## src/rtl/seq_shifter_if.sv

```systemverilog
// Command/result handshake bundle for seq_shifter.
// Carries the carry output only when SEQ_SHIFTER_CARRY_EN is defined.
interface seq_shifter_if #(
    parameter int W   = 16,
    parameter int SHW = 5
);
    logic           in_valid;
    logic           in_ready;
    logic [W-1:0]   din;
    logic [1:0]     mode;
    logic [SHW-1:0] shamt;
    logic           out_valid;
    logic           out_ready;
    logic [W-1:0]   dout;
`ifdef SEQ_SHIFTER_CARRY_EN
    logic           carry;
`endif

    modport master (
        output in_valid, din, mode, shamt, out_ready,
`ifdef SEQ_SHIFTER_CARRY_EN
        input  carry,
`endif
        input  in_ready, out_valid, dout
    );

    modport slave (
        input  in_valid, din, mode, shamt, out_ready,
`ifdef SEQ_SHIFTER_CARRY_EN
        output carry,
`endif
        output in_ready, out_valid, dout
    );
endinterface

```

## src/rtl/seq_shifter.sv

```systemverilog
// Multi-cycle LSL/LSR/ASR/ROR shifter, up to STEP positions per clock, valid/ready on both sides.
// Optional macro SEQ_SHIFTER_CARRY_EN adds a carry output holding the last bit shifted out.
module seq_shifter #(
    parameter int W    = 16,
    parameter int SHW  = 5,
    parameter int STEP = 1
) (
    input  logic          clk,
    input  logic          reset,
    seq_shifter_if.slave  bus
);
    localparam logic [1:0] MODE_LSL = 2'b00;
    localparam logic [1:0] MODE_LSR = 2'b01;
    localparam logic [1:0] MODE_ASR = 2'b10;
    localparam logic [1:0] MODE_ROR = 2'b11;

    typedef enum logic [1:0] {IDLE, SHIFT, DONE} state_t;

    state_t         state_reg, state_next;
    logic [W-1:0]   result_reg;
    logic [1:0]     mode_reg;
    logic [SHW-1:0] rem_reg, rem_next;
    logic [W-1:0]   shifted;
    logic [31:0]    rem_ext;
    logic [31:0]    k;

    function automatic logic [W-1:0] shift_one(input logic [W-1:0] x, input logic [1:0] m);
        case (m)
            MODE_LSL: shift_one = {x[W-2:0], 1'b0};
            MODE_LSR: shift_one = {1'b0, x[W-1:1]};
            MODE_ASR: shift_one = {x[W-1], x[W-1:1]};
            default:  shift_one = {x[0], x[W-1:1]};
        endcase
    endfunction

`ifdef SEQ_SHIFTER_CARRY_EN
    logic carry_reg;
    logic shift_carry;

    function automatic logic out_bit(input logic [W-1:0] x, input logic [1:0] m);
        out_bit = (m == MODE_LSL) ? x[W-1] : x[0];
    endfunction
`endif

    assign rem_ext  = 32'(rem_reg);
    assign k        = (rem_ext > STEP) ? STEP : rem_ext;
    assign rem_next = rem_reg - SHW'(k);

    // Chain of single-bit stages; stage i is active only while i < rem.
    always_comb begin
        shifted = result_reg;
`ifdef SEQ_SHIFTER_CARRY_EN
        shift_carry = carry_reg;
`endif
        for (int i = 0; i < STEP; i++) begin
            if (rem_ext > 32'(i)) begin
`ifdef SEQ_SHIFTER_CARRY_EN
                shift_carry = out_bit(shifted, mode_reg);
`endif
                shifted = shift_one(shifted, mode_reg);
            end
        end
    end

    always_comb begin
        state_next = state_reg;
        case (state_reg)
            IDLE:    if (bus.in_valid) state_next = (bus.shamt == '0) ? DONE : SHIFT;
            SHIFT:   if (rem_next == '0) state_next = DONE;
            DONE:    if (bus.out_ready) state_next = IDLE;
            default: state_next = IDLE;
        endcase
    end

    always_ff @(posedge clk or posedge reset) begin
        if (reset) begin
            state_reg  <= IDLE;
            result_reg <= '0;
            mode_reg   <= MODE_LSL;
            rem_reg    <= '0;
`ifdef SEQ_SHIFTER_CARRY_EN
            carry_reg  <= 1'b0;
`endif
        end else begin
            state_reg <= state_next;
            if (state_reg == IDLE && bus.in_valid) begin
                result_reg <= bus.din;
                mode_reg   <= bus.mode;
                rem_reg    <= bus.shamt;
`ifdef SEQ_SHIFTER_CARRY_EN
                carry_reg  <= 1'b0;
`endif
            end else if (state_reg == SHIFT) begin
                result_reg <= shifted;
                rem_reg    <= rem_next;
`ifdef SEQ_SHIFTER_CARRY_EN
                carry_reg  <= shift_carry;
`endif
            end
        end
    end

    assign bus.in_ready  = (state_reg == IDLE);
    assign bus.out_valid = (state_reg == DONE);
    assign bus.dout      = result_reg;
`ifdef SEQ_SHIFTER_CARRY_EN
    assign bus.carry     = carry_reg;
`endif

    // MODE_LSR/ASR/ROR named for readability in shift_one; ROR falls in the default arm.
    logic unused_modes;
    assign unused_modes = ^{MODE_LSR, MODE_ASR, MODE_ROR};
endmodule

```

## src/flat_wrapper.sv

```systemverilog
// flat-port wrapper written by rule: the top's interface ports become plain ports
module seq_shifter_flat 
#(
    parameter int W    = 16,
    parameter int SHW  = 5,
    parameter int STEP = 1
)
  (clk, reset, bus_in_valid, bus_din, bus_mode, bus_shamt, bus_out_ready, bus_in_ready, bus_out_valid, bus_dout);
  seq_shifter_if #(.W(W), .SHW(SHW)) bus_i ();
  input  logic clk;
  input  logic reset;
  input wire logic [$bits(bus_i.in_valid)-1:0] bus_in_valid;
  input wire logic [$bits(bus_i.din)-1:0] bus_din;
  input wire logic [$bits(bus_i.mode)-1:0] bus_mode;
  input wire logic [$bits(bus_i.shamt)-1:0] bus_shamt;
  input wire logic [$bits(bus_i.out_ready)-1:0] bus_out_ready;
  output wire logic [$bits(bus_i.in_ready)-1:0] bus_in_ready;
  output wire logic [$bits(bus_i.out_valid)-1:0] bus_out_valid;
  output wire logic [$bits(bus_i.dout)-1:0] bus_dout;
  assign bus_i.in_valid = bus_in_valid;
  assign bus_i.din = bus_din;
  assign bus_i.mode = bus_mode;
  assign bus_i.shamt = bus_shamt;
  assign bus_i.out_ready = bus_out_ready;
  assign bus_in_ready = bus_i.in_ready;
  assign bus_out_valid = bus_i.out_valid;
  assign bus_dout = bus_i.dout;
  seq_shifter #(.W(W), .SHW(SHW), .STEP(STEP)) u_core (.clk(clk), .reset(reset), .bus(bus_i));
endmodule
```

## config.mk

```make
export PLATFORM = ihp-sg13g2
export DESIGN_NAME = seq_shifter_flat
export DESIGN_NICKNAME = d
export VERILOG_FILES = /design/src/rtl/seq_shifter_if.sv /design/src/rtl/seq_shifter.sv /design/src/flat_wrapper.sv
export SDC_FILE = /design/constraint.sdc
export NUM_CORES = 1
export LEC_CHECK = 0
export ABC_CLOCK_PERIOD_IN_PS = 3200
export BUFFER_PORTS_ARGS = -buffer_cell sg13g2_buf_2
export CORE_MARGIN = 20
export CORE_UTILIZATION = 55
export CTS_BUF_LIST = sg13g2_buf_4
export CTS_CLUSTER_DIAMETER = 200
export CTS_CLUSTER_SIZE = 8
export DETAILED_ROUTE_END_ITERATION = 7
export PLACE_DENSITY = 0.84
export RECOVER_POWER = 100
export SLEW_MARGIN = 20
export SYNTH_ARGS = -nofsm -noshare
export SYNTH_HDL_FRONTEND = slang
export SYNTH_SLANG_ARGS = --single-unit
```

## constraint.sdc

```tcl
create_clock -name clk -period 3.2 [get_ports clk]
set_clock_uncertainty 0.15 [all_clocks]
set_input_delay 0 -clock clk [delete_from_list [all_inputs] [get_ports clk]]
set_output_delay 0 -clock clk [all_outputs]
set_load 0.01 [all_outputs]
```

# Word-level counts from Yosys, hierarchy flattened
# Cells that the tools add are included.
# word_totals
register_bits	25
wordCells	38
inputBits	27
out_inout_bits	18
# op_classes
muxes	12
magnitude_cmp	2
n_reduce_logical	10
add_sub_neg	1
eq_ne	8
# op_table
cell	count
$mux 16	3
$pmux 16 s3	1
$mux 5	3
$gt 5x1->1 const B	2
$logic_not 5->1	2
$mux 2	4
$pmux 2 s3	1
$reduce_and 3->1	2
$sub 5x5->5	1
$eq 2x1->1 const B	2
$eq 2x2->1 const B	2
$logic_not 2->1	2
$ne 2x1->1 const B	2
$ne 2x2->1 const B	2
$reduce_bool 2->1	2
$reduce_and 2->1	1
$logic_and 1x1->1	1

# Longest topological paths before layout
# Gate-level depths: netlist (run 1).
# depth
word_depth	6
depth_mapped	5
mapped_depth_nobuf	4

# Least setup slack after synthesis (run 1)
# No wires, ideal clock.
# synth_path
path_kind	register to register
start	register u_core.mode_reg[1]
end	register u_core.result_reg[5] (netlist: u_core.bus.dout[5])
setup_slack_ns	2.017
arrival_ns	0.910
synth_period_minus_slack_ns	1.183
stages_incl_launch_ff	6
setup_ns	0.123
t_required_ns	2.927
n_path_buf	1
path_cell_list	dfrbpq_1 nor2_2 buf_2 mux2_1 mux2_1 mux2_2
# synth_between
elab_chain_len	5
word_cells_on_any_way	7
classes_between	eq/ne (2); mux (4); reduce/logical (1)
# synth_rtl
item	line_no	source
start, declared	seq_shifter.sv:21	logic [1:0] mode_reg;
start signal, assigned	seq_shifter.sv:88	mode_reg <= bus.mode;
$eq 2x2->1, or another cell as far along	seq_shifter.sv:28	case (m)
$pmux 16 s3 *	seq_shifter.sv:28	
$mux 16 *	seq_shifter.sv:56	if (rem_ext > 32'(i)) begin
$mux 16 *	seq_shifter.sv:93	end else if (state_reg == SHIFT) begin
$mux 16 *	seq_shifter.sv:86	if (state_reg == IDLE && bus.in_valid) begin
end signal, assigned	seq_shifter.sv:87	result_reg <= bus.din;
end signal, assigned	seq_shifter.sv:94	result_reg <= shifted;
end, declared	seq_shifter.sv:20	logic [W-1:0] result_reg;
# Every way passes the cells marked *; elsewhere a longest branch is shown, timed or not. The select of a mux whose other input is x is not followed.
# A chain may end at the register's enable or synchronous reset.

# Worst setup path after layout (run 1)
# layout_path
start	register u_core.mode_reg[0]
end	register u_core.result_reg[7] (netlist: u_core.bus.dout[7])
# Same word-level chain as after synthesis.

==> results of run 1 <==
==> routing by layer <==
layer   routed length (um)  vias to the layer above  track usage [%]  share of wire [%]
Metal5                   0                        -                0                  0
Metal4                  45                        0                0               0.80
Metal3                2390                       11             9.76                 43
Metal2                3170                      563             18.0                 57
Metal1                   -                      643                -                  -
==> critical path, delay by kind of cell, from the launching register on <==
family                 cells  cell delay [ns]
muxes                      3             0.45
buffers and inverters      2             0.44
DFF                        1             0.21
and+or+nand+nor            1             0.16
==> Yosys cell counts (all sizes together) <==
cell type / n
or4: 1
a221oi: 1
o21ai: 6
or2: 1
a21o: 1
nand2: 3
and2: 1
inv: 6
xnor2: 1
nor2b: 5
nor4: 4
nor2: 7
nor3: 1
a21oi: 4
buf: 5
dfrbpq: 25
a22oi: 3
mux2: 49
nand2b: 3
==> where the power goes <==
part	total, mW	switching (mW)	internal (mW)
Sequential	0.758	0.102	0.656
Combinational	0.727	0.275	0.451
Clock	0.130	0.0697	0.0606
Total	1.62	0.448	1.17
==> kinds of logic after synthesis <==
kind of cell / Yosys count / synth area share [%]
xor gates and xnor gates: 1 / 0.544
buffers and inverters: 11 / 4.63
muxes: 49 / 33.8
and+or+nand+nor: 26 / 9.46
AOI/OAI and AO/OA: 15 / 5.64
DFF: 25 / 45.9
==> worst max-delay path by stage <==
stage	from	end	slack [ns]	depth (start not counted)
after global routing	u_core.mode_reg[0]	u_core.bus.dout[8]	1.55	6
after detailed placement	u_core.mode_reg[0]	u_core.bus.dout[7]	1.76	6
after global placement	u_core.mode_reg[1]	u_core.bus.dout[9]	1.80	6
final	u_core.mode_reg[0]	u_core.bus.dout[7]	1.67	6
after floorplan	u_core.mode_reg[1]	u_core.bus.dout[5]	2.02	5
after CTS	u_core.mode_reg[0]	u_core.bus.dout[7]	1.74	6
==> timing repair <==
action	in CTS	in global routing
setup buffers	0	0
hold endpoints to repair	28	0
hold buffers	27	0
==> through the flow <==
stage          cell area (um2)  cells  power [mW]  hold WS (ns)
3_3_place_gp              3050    176        1.46        0.0207
3_5_place_dp              3050    176        1.49        0.0236
4_1_cts                   3580    211        1.64         0.169
6_report                  3530    211        1.62         0.167
5_1_grt                   3530    211        1.71         0.183
2_1_floorplan             2670    127        1.33       -0.0545
==> layout make-up <==
class,count,area (um2),share of cell area [%]
inverters,6,32.7,0.924
multi-input cells,91,1310,37.0
repair buffers,81,880,24.9
clock inverters,3,16.3,0.462
clock buffers,5,72.6,2.05
flip-flops and latches,25,1220,34.7
==> impl_metrics.csv, run 1 <==
group,metric,value,unit
run_status,status,"complete, no violations",
floorplan,chipHeight,110,um
timing,max_slew_margin,89.0,%
clock_tree,cts.clk_slew.worst_paths,0.05,ns
yosys,synthesis.nets,154,
timing,drv_fanout,0,
min_path,worstHoldStart,"u_core.bus.dout[15]",
timing,rsz0062_at_grt,"no",
layout,num-nets-final,237,
yosys,post_synth_instance_area,2670,um2
drt,dr.pass1.iters,4,
layout,final_layout_size_suffix_gt1_share,18.5,%
global_route,grt_overflow,0,
yosys,syn_inst,127,
clock_tree,cts_made_buffers,5,
global_route,grt_pass1_wl,9030,um
timing,fmax,0.652,GHz
timing,setup_viol,0,
critical_path,cp.arrival,1.46,ns
timing,finalCritPeriodShare,47.9,%
global_route,antenna_found_initial,0,
critical_path,crit_chain,"nor2_1 -> buf_1 -> buf_1 -> mux2_1 -> mux2_1 -> mux2_2",
clock_tree,clockBufferDepth,2,
layout,antenna-diode-count,0,
layout,fillers,165,
clock_tree,cts_resized,0,
timing,tightestPinTransition,0.276,ns
timing,slew_violations,0,
critical_path,ff2ff_setup_slack,1.67,ns
drt,wl_per_cell,26.5,um
layout,area_growth,32.5,%
floorplan,pin_count,45,
drt,drc_errors,0,
yosys,synth_cell_type_count,26,
timing,setup_ws,1.67,ns
drt,num_vias,1217,
yosys,synth-warning-count,1,
drt,drt_iter0_drc,45,
min_path,whs_path_depth,2,
placed_design,portBuffers,44,
critical_path,worstSetupEndpointType,"register",
layout,final_cell_mix,"42 x mux2_1, 28 x buf_1, 27 x dlygate4sd3_1, 26 x buf_2, 25 x dfrbpq_1",
drt,routed_wl,5600,um
critical_path,critPathMaxFanout,7,
floorplan,core-area,4440,um2
layout,fin_util,79.6,%
critical_path,rr_worst_depth,6,
yosys,synth_top_cell_area_share,45.9,%
floorplan,die-area,12000,um2
min_path,hold_path_end,"u_core.bus.dout[15]",
pwr,ir_worst_vdd,0.00286,V
min_path,hold_path_class,"register to register",
global_route,grt_max_degree,9,
floorplan,initial_core_util,60.0,%
timing,final.min_clock_period,1.53,ns
pwr,p_per_area,457,nW/um2
clock_tree,tritoncts,"built",
yosys,syn_avg_cell_area,21.0,um2
yosys,yosysTopAreaCell,"dfrbpq_1",
critical_path,critPathMaxStageDelay,0.22,ns
yosys,synthTopCellsByArea,"dfrbpq_1 46%, mux2_1 29%, mux2_2 5.2%, o21ai_1 2.0%, buf_16 1.7%",
yosys,synth-seq-cells,25,
clock_tree,cts_root_buf,"buf_4",
critical_path,cpMaxStageDelayCell,"buf_1",
floorplan,rows,17,
critical_path,worstReg2RegEnd,"u_core.bus.dout[7]",
global_route,grt.total_usage,6.68,%
clock_tree,clock_latency,0.20,ns
timing,hold_viol_final,0,
critical_path,start_kind,"register",
placed_design,dp_hpwl,4190,um
drt,drtAntennaViolNets,0,
layout,largest_reg_flops,16,
layout,final_common_cell,"mux2_1",
placed_design,place_ws,1.76,ns
clock_tree,cts_sinks,25,
floorplan,taps,0,
global_route,grt_pass1_vias,1345,
job,drv_cap,0,
placed_design,gp_congestion,0.561,
critical_path,critPathKind,"register to register",
floorplan,die_width,110,um
pwr,p_leak,88.6,nW
yosys,synth.yosys.seq_area_share,45.9,%
drt,viasPerCell,5.77,
critical_path,reg2reg_from,"u_core.mode_reg[0]",
clock_tree,htree_levels,2,
critical_path,critPathRequiredTime,3.13,ns
timing,tns,0,ns
No activity file was read; power rests on OpenSTA's default activity.
==> run 2, diff against run 1 <==
Settings changed: ABC_CLOCK_PERIOD_IN_PS 3200 to 1400, CORE_UTILIZATION 55 to 49, PLACE_DENSITY 0.84 to 0.79.
Clock period 3.2 ns to 1.4 ns, I/O delays scaled along.
==> run 2 against run 1 <==
Cell area is 1.6% higher. Wire length is 6.1% higher. Setup slack worse by 1.6 ns. First-iteration DRC count is 16% higher. Sequential share of layout area is 0.49 points lower. Utilization is 7.7 points lower. Critical path type unchanged. Critical endpoint is now u_core.bus.dout[15]. Largest power group unchanged.
==> impl_metrics.csv, run 2 (same netlist as run 1, synthesis figures left out) <==
group,metric,value,unit
global_route,grt.total_usage,6.67,%
timing,drv_fanout,0,
timing,timing.hold.ws,0.166,ns
timing,final.min_clock_period,1.35,ns
floorplan,die-area,12900,um2
placed_design,dp_hpwl,4380,um
placed_design,place_inst,178,
drt,wl_metal3,2510,um
critical_path,crit_path_start,"u_core.state_reg[1]",
layout,multi_input_area,1320,um2
placed_design,portBuffers,44,
layout,final_cells,215,
critical_path,worstSetupEndpointType,"register",
drt,dr.pass1.iters,4,
drt,viasPerCell,5.85,
critical_path,ff2ff_setup_slack,0.05,ns
floorplan,core-area,5000,um2
layout,final_layout_size_suffix_gt1_share,21.9,%
global_route,antenna_found_initial,0,
critical_path,rr_worst_depth,5,
layout,final_common_cell,"mux2_1",
drt,wl_per_cell,27.6,um
layout,final_cell_mix,"42 x mux2_1, 30 x buf_2, 28 x dlygate4sd3_1, 27 x buf_1, 24 x dfrbpq_1",
drt,wl_metal2,3210,um
pwr,power_frac_comb,45.7,%
pwr,ir_worst_vdd,0.00810,V
timing,rsz0062_at_grt,"no",
critical_path,reg2reg_from,"u_core.state_reg[1]",
drt,drt_iter0_drc,52,
pwr,swShare,27.8,%
clock_tree,htree_levels,2,
global_route,grt_pass1_vias,1368,
pwr,internal_power,2.72,mW
clock_tree,cts.clk_slew.worst_paths,0.05,ns
floorplan,die_width,114,um
critical_path,cp.arrival,1.28,ns
timing,hold_viol_final,0,
floorplan,taps,0,
layout,num-nets-final,241,
placed_design,place_area,3070,um2
global_route,grt_overflow,0,
clock_tree,cts_sinks,25,
job,drv_cap,0,
pwr,seqPwrFrac,46.4,%
timing,tightestPinTransition,0.293,ns
critical_path,critPathKind,"register to register",
drt,drtAntennaViolNets,0,
floorplan,initial_core_util,53.4,%
clock_tree,cts_root_buf,"buf_4",
min_path,hold_path_class,"register to register",
pwr,clockPowerShare,8.0,%
timing,slew_violations,0,
run_status,status,"complete, no violations",
timing,tns,0,ns
clock_tree,clockBufferDepth,2,
layout,fillers,225,
layout,fin_area,3590,um2
critical_path,worstReg2RegEnd,"u_core.bus.dout[15]",
critical_path,start_kind,"register",
critical_path,crit_path_end,"u_core.bus.dout[15]",
timing,max_slew_margin,88.3,%
drt,dr_wl_metal4,228,um
critical_path,critPathMaxFanout,8,
timing,setup_viol,0,
pwr,p_leak,118,nW
clock_tree,clock_latency,0.20,ns
floorplan,rows,18,
floorplan,pin_count,45,
layout,ff_latch_area,1230,um2
global_route,grt_max_degree,9,
drt,num_vias,1258,
timing,fmax,0.739,GHz
layout,fin_util,71.9,%
layout,largest_reg_flops,16,
pwr,p_per_area,1050,nW/um2
placed_design,gp_congestion,0.526,
drt,routed_wl,5940,um
layout,area_growth,34.6,%
clock_tree,cts_made_buffers,5,
min_path,whs_path_depth,1,
pwr,p_sw,1.05,mW
floorplan,chipHeight,114,um
clock_tree,tritoncts,"built",
global_route,grt_pass1_wl,9050,um
critical_path,critPathRequiredTime,1.32,ns
timing,finalCritPeriodShare,96.6,%
layout,antenna-diode-count,0,
drt,drc_errors,0,
## run 2: per-layer routing
metal,track usage (%),vias to the layer above,share of wire [%]
Metal1,-,650,-
Metal5,0,-,0
Metal4,0.303,0,3.8
Metal3,9.41,34,42
Metal2,18.1,574,54
## run 2: power by group through the flow
stage / sequential (mW) / combinational, mW / clock [mW]
detailed placement: 1.75 / 1.67 / 0
global route: 1.78 / 1.85 / 0.331
floorplan: 1.73 / 1.32 / 0
global placement: 1.73 / 1.61 / 0
finish: 1.75 / 1.72 / 0.300
CTS: 1.74 / 1.76 / 0.307
## run 2: timing repair
| item | 4_1_cts | 5_1_grt |
|---|---|---|
| hold buffers | 28 | 0 |
| resized for setup | 0 | 3 |
| setup buffers | 0 | 1 |
| endpoints found under the hold margin | 29 | 0 |
| endpoints found under the setup margin | 0 | 10 |
## run 2: layout make-up
type	instances	share of cell area (%)
clock buffer	5	2.02
clock inverter	3	0.455
timing repair buffer	85	25.8
sequential	25	34.2
multi-input combinational	91	36.7
inverter	6	0.910
## run 2: how the worst min path moves through the flow
stage / from / to / slack, ns
after global placement: bus_shamt[4] / u_core.rem_reg[4] / 0.02
after detailed placement: bus_shamt[4] / u_core.rem_reg[4] / 0.03
final: u_core.state_reg[1] / u_core.state_reg[0] / 0.17
after global routing: u_core.bus.dout[15] / u_core.bus.dout[15] / 0.18
after floorplan: bus_shamt[4] / u_core.rem_reg[4] / -0.05
after CTS: u_core.bus.dout[15] / u_core.bus.dout[15] / 0.17
## run 2: stage by stage
step | total power [mW] | worst slack [ns]
after CTS | 3.80 | 0.0250
after detailed placement | 3.42 | 0.0962
after global placement | 3.33 | 0.135
after global routing | 3.96 | 0.00847
after floorplan | 3.04 | 0.217
final | 3.77 | 0.0473
## run 2: critical path, stage by stage, from the launching register on
cell,delay (ns)
dfrbpq_2,0.23
nor2_2,0.11
and2_2,0.16
a22oi_1,0.09
dlygate4sd3_1,0.42
a22oi_1,0.08
==> run 3, diff against run 2 <==
Settings changed: ABC_CLOCK_PERIOD_IN_PS 1400 to 1500, CORE_UTILIZATION 49 to 54, PLACE_DENSITY 0.79 to 0.82, SETUP_SLACK_MARGIN set to 0.5.
Clock period 1.4 ns to 1.5 ns, I/O delays scaled along.
==> run 3 against run 2 <==
First-iteration DRC count is 94% higher. Critical path depth is 1 lower. Total power is 1.0% higher. Clock power is 6% lower. Cell area is 5.8% higher. Non-clock buffer count is 16 higher. Sequential power is 5% lower. Wire length is 19% higher. Combinational power is 9% higher. Cell count is 7.4% higher. Via count is 12% higher. Sequential share of layout area is 1.7 points lower. Largest cell class unchanged.
==> impl_metrics.csv, run 3 (same netlist as run 1, synthesis figures left out) <==
group,metric,value,unit
layout,final_layout_size_suffix_gt1_share,29.4,%
drt,wl_per_cell,30.6,um
layout,fin_area,3800,um2
min_path,hold_path_class,"primary input to register",
run_status,status,"complete, no violations",
drt,wl_metal3,2760,um
clock_tree,htree_levels,2,
clock_tree,cts_sinks,25,
layout,final_common_cell,"mux2_1",
timing,slew_violations,0,
layout,fillers,143,
critical_path,cp.arrival,1.20,ns
timing,max_slew_margin,89.4,%
pwr,ir_worst_vdd,0.00961,V
min_path,whs_path_depth,4,
drt,dr.pass1.iters,4,
clock_tree,cts.clk_slew.worst_paths,0.05,ns
layout,antenna-diode-count,0,
placed_design,dp_hpwl,4560,um
clock_tree,cts_root_buf,"buf_4",
critical_path,start_kind,"register",
clock_tree,cts_made_buffers,5,
timing,drv_fanout,0,
layout,largest_reg_flops,16,
timing,finalCritPeriodShare,84.9,%
timing,tns,0,ns
floorplan,die-area,12200,um2
timing,fmax,0.785,GHz
floorplan,pin_count,45,
placed_design,gp_congestion,0.547,
layout,area_growth,42.4,%
min_path,worstHoldStart,"bus_in_valid",
drt,wl_metal2,3900,um
global_route,grt_pass1_wl,9680,um
layout,final_cell_mix,"42 x mux2_1, 36 x buf_1, 34 x buf_2, 26 x dlygate4sd3_1, 20 x dfrbpq_1",
global_route,grt_overflow,0,
critical_path,critPathMaxFanout,6,
clock_tree,tritoncts,"built",
drt,drc_errors,0,
floorplan,taps,0,
critical_path,worstReg2RegEnd,"u_core.bus.dout[7]",
timing,final.min_clock_period,1.27,ns
timing,hold_viol_final,0,
job,drv_cap,0,
global_route,antenna_found_initial,0,
global_route,grt_max_degree,9,
timing,tightestPinTransition,0.267,ns
layout,num-nets-final,257,
critical_path,reg2reg_from,"u_core.state_reg[0]",
floorplan,rows,17,
drt,drtAntennaViolNets,0,
drt,drt_iter0_drc,101,
pwr,p_leak,83.6,nW
critical_path,critPathKind,"register to register",
critical_path,worstSetupEndpointType,"register",
drt,viasPerCell,6.11,
floorplan,chipHeight,110,um
global_route,grt.total_usage,7.19,%
min_path,hold_path_end,"u_core.bus.dout[15]",
drt,num_vias,1412,
clock_tree,clockBufferDepth,2,
floorplan,core-area,4500,um2
placed_design,portBuffers,44,
drt,dr_wl_metal4,409,um
placed_design,place_area,3090,um2
critical_path,critPathRequiredTime,1.43,ns
pwr,p_per_area,1000,nW/um2
critical_path,ff2ff_setup_slack,0.23,ns
timing,setup_viol,0,
drt,routed_wl,7070,um
critical_path,rr_worst_depth,4,
floorplan,die_width,110,um
clock_tree,clock_latency,0.19,ns
global_route,grt_pass1_vias,1424,
floorplan,initial_core_util,59.2,%
timing,rsz0062_at_grt,"yes",
## run 3: changes by cell type in the layout (fill, tap and decap cells not counted), moves of 2 or more
cell and change:
buf_1 +9, buf_2 +4, buf_4 +4, dfrbpq_1 -4
dfrbpq_2 +4, a21oi_1 -2, a21oi_2 +2, dlygate4sd3_1 -2
nor4_1 -2, nor4_2 +2
## run 3: worst max path at each step
stage	startpoint	to	slack (ns)	cells after the start
final	u_core.state_reg[0]	u_core.bus.dout[7]	0.23	4
after global placement	u_core.rem_reg[2]	u_core.bus.dout[14]	0.27	4
after floorplan	u_core.mode_reg[1]	u_core.bus.dout[5]	0.38	5
after CTS	u_core.state_reg[0]	u_core.bus.dout[7]	0.34	4
after global routing	u_core.state_reg[0]	u_core.bus.dout[12]	0.19	6
after detailed placement	u_core.rem_reg[2]	u_core.bus.dout[14]	0.22	4
## run 3: layer usage
metal / GRT usage, % / part of all wire (%)
Metal5: 0 / 0.028
Metal4: 0.196 / 5.8
Metal3: 10.3 / 39
Metal2: 19.5 / 55
## run 3: final cells by class
cell class / instances / area (um2) / area share [%]
Clock inverter: 3 / 16.3 / 0.430
Inverter: 6 / 34.5 / 0.908
Multi-Input combinational cell: 91 / 1360 / 35.9
Sequential cell: 25 / 1230 / 32.5
Timing Repair Buffer: 101 / 1080 / 28.3
Clock buffer: 5 / 72.6 / 1.91
## run 3: worst max-delay path, cell delays in order (launching register included)
cell and delay, ns:
dfrbpq_1 0.24, inv_2 0.08, a221oi_1 0.28, buf_2 0.21
mux2_2 0.20
## run 3: power breakdown
group          internal [mW]  switching (mW)
registers               1.41           0.244
logic                   1.12           0.748
clock network          0.129           0.153
total                   2.66            1.14
## run 3: through the flow
| stage | worst slack [ns] | instances | power, mW | hold WS (ns) | util [%] |
|---|---|---|---|---|---|
| 3_5_place_dp | 0.217 | 178 | 3.24 | 0.0256 | 68.7 |
| 5_1_grt | 0.186 | 231 | 3.97 | 0.0235 | 84.3 |
| 3_3_place_gp | 0.272 | 178 | 3.14 | 0.0187 | 68.7 |
| 6_report | 0.226 | 231 | 3.80 | 0.0301 | 84.3 |
| 2_1_floorplan | 0.379 | 127 | 2.90 | -0.0545 | - |
| 4_1_cts | 0.341 | 224 | 3.71 | 0.0164 | 83.5 |
## run 3: timing repair
item | CTS | global route
resized for setup | 19 | 10
hold endpoints to repair | 28 | 0
pin swaps | 8 | 6
setup endpoints to repair | 21 | 37
setup buffers | 12 | 7
hold buffers | 26 | 0
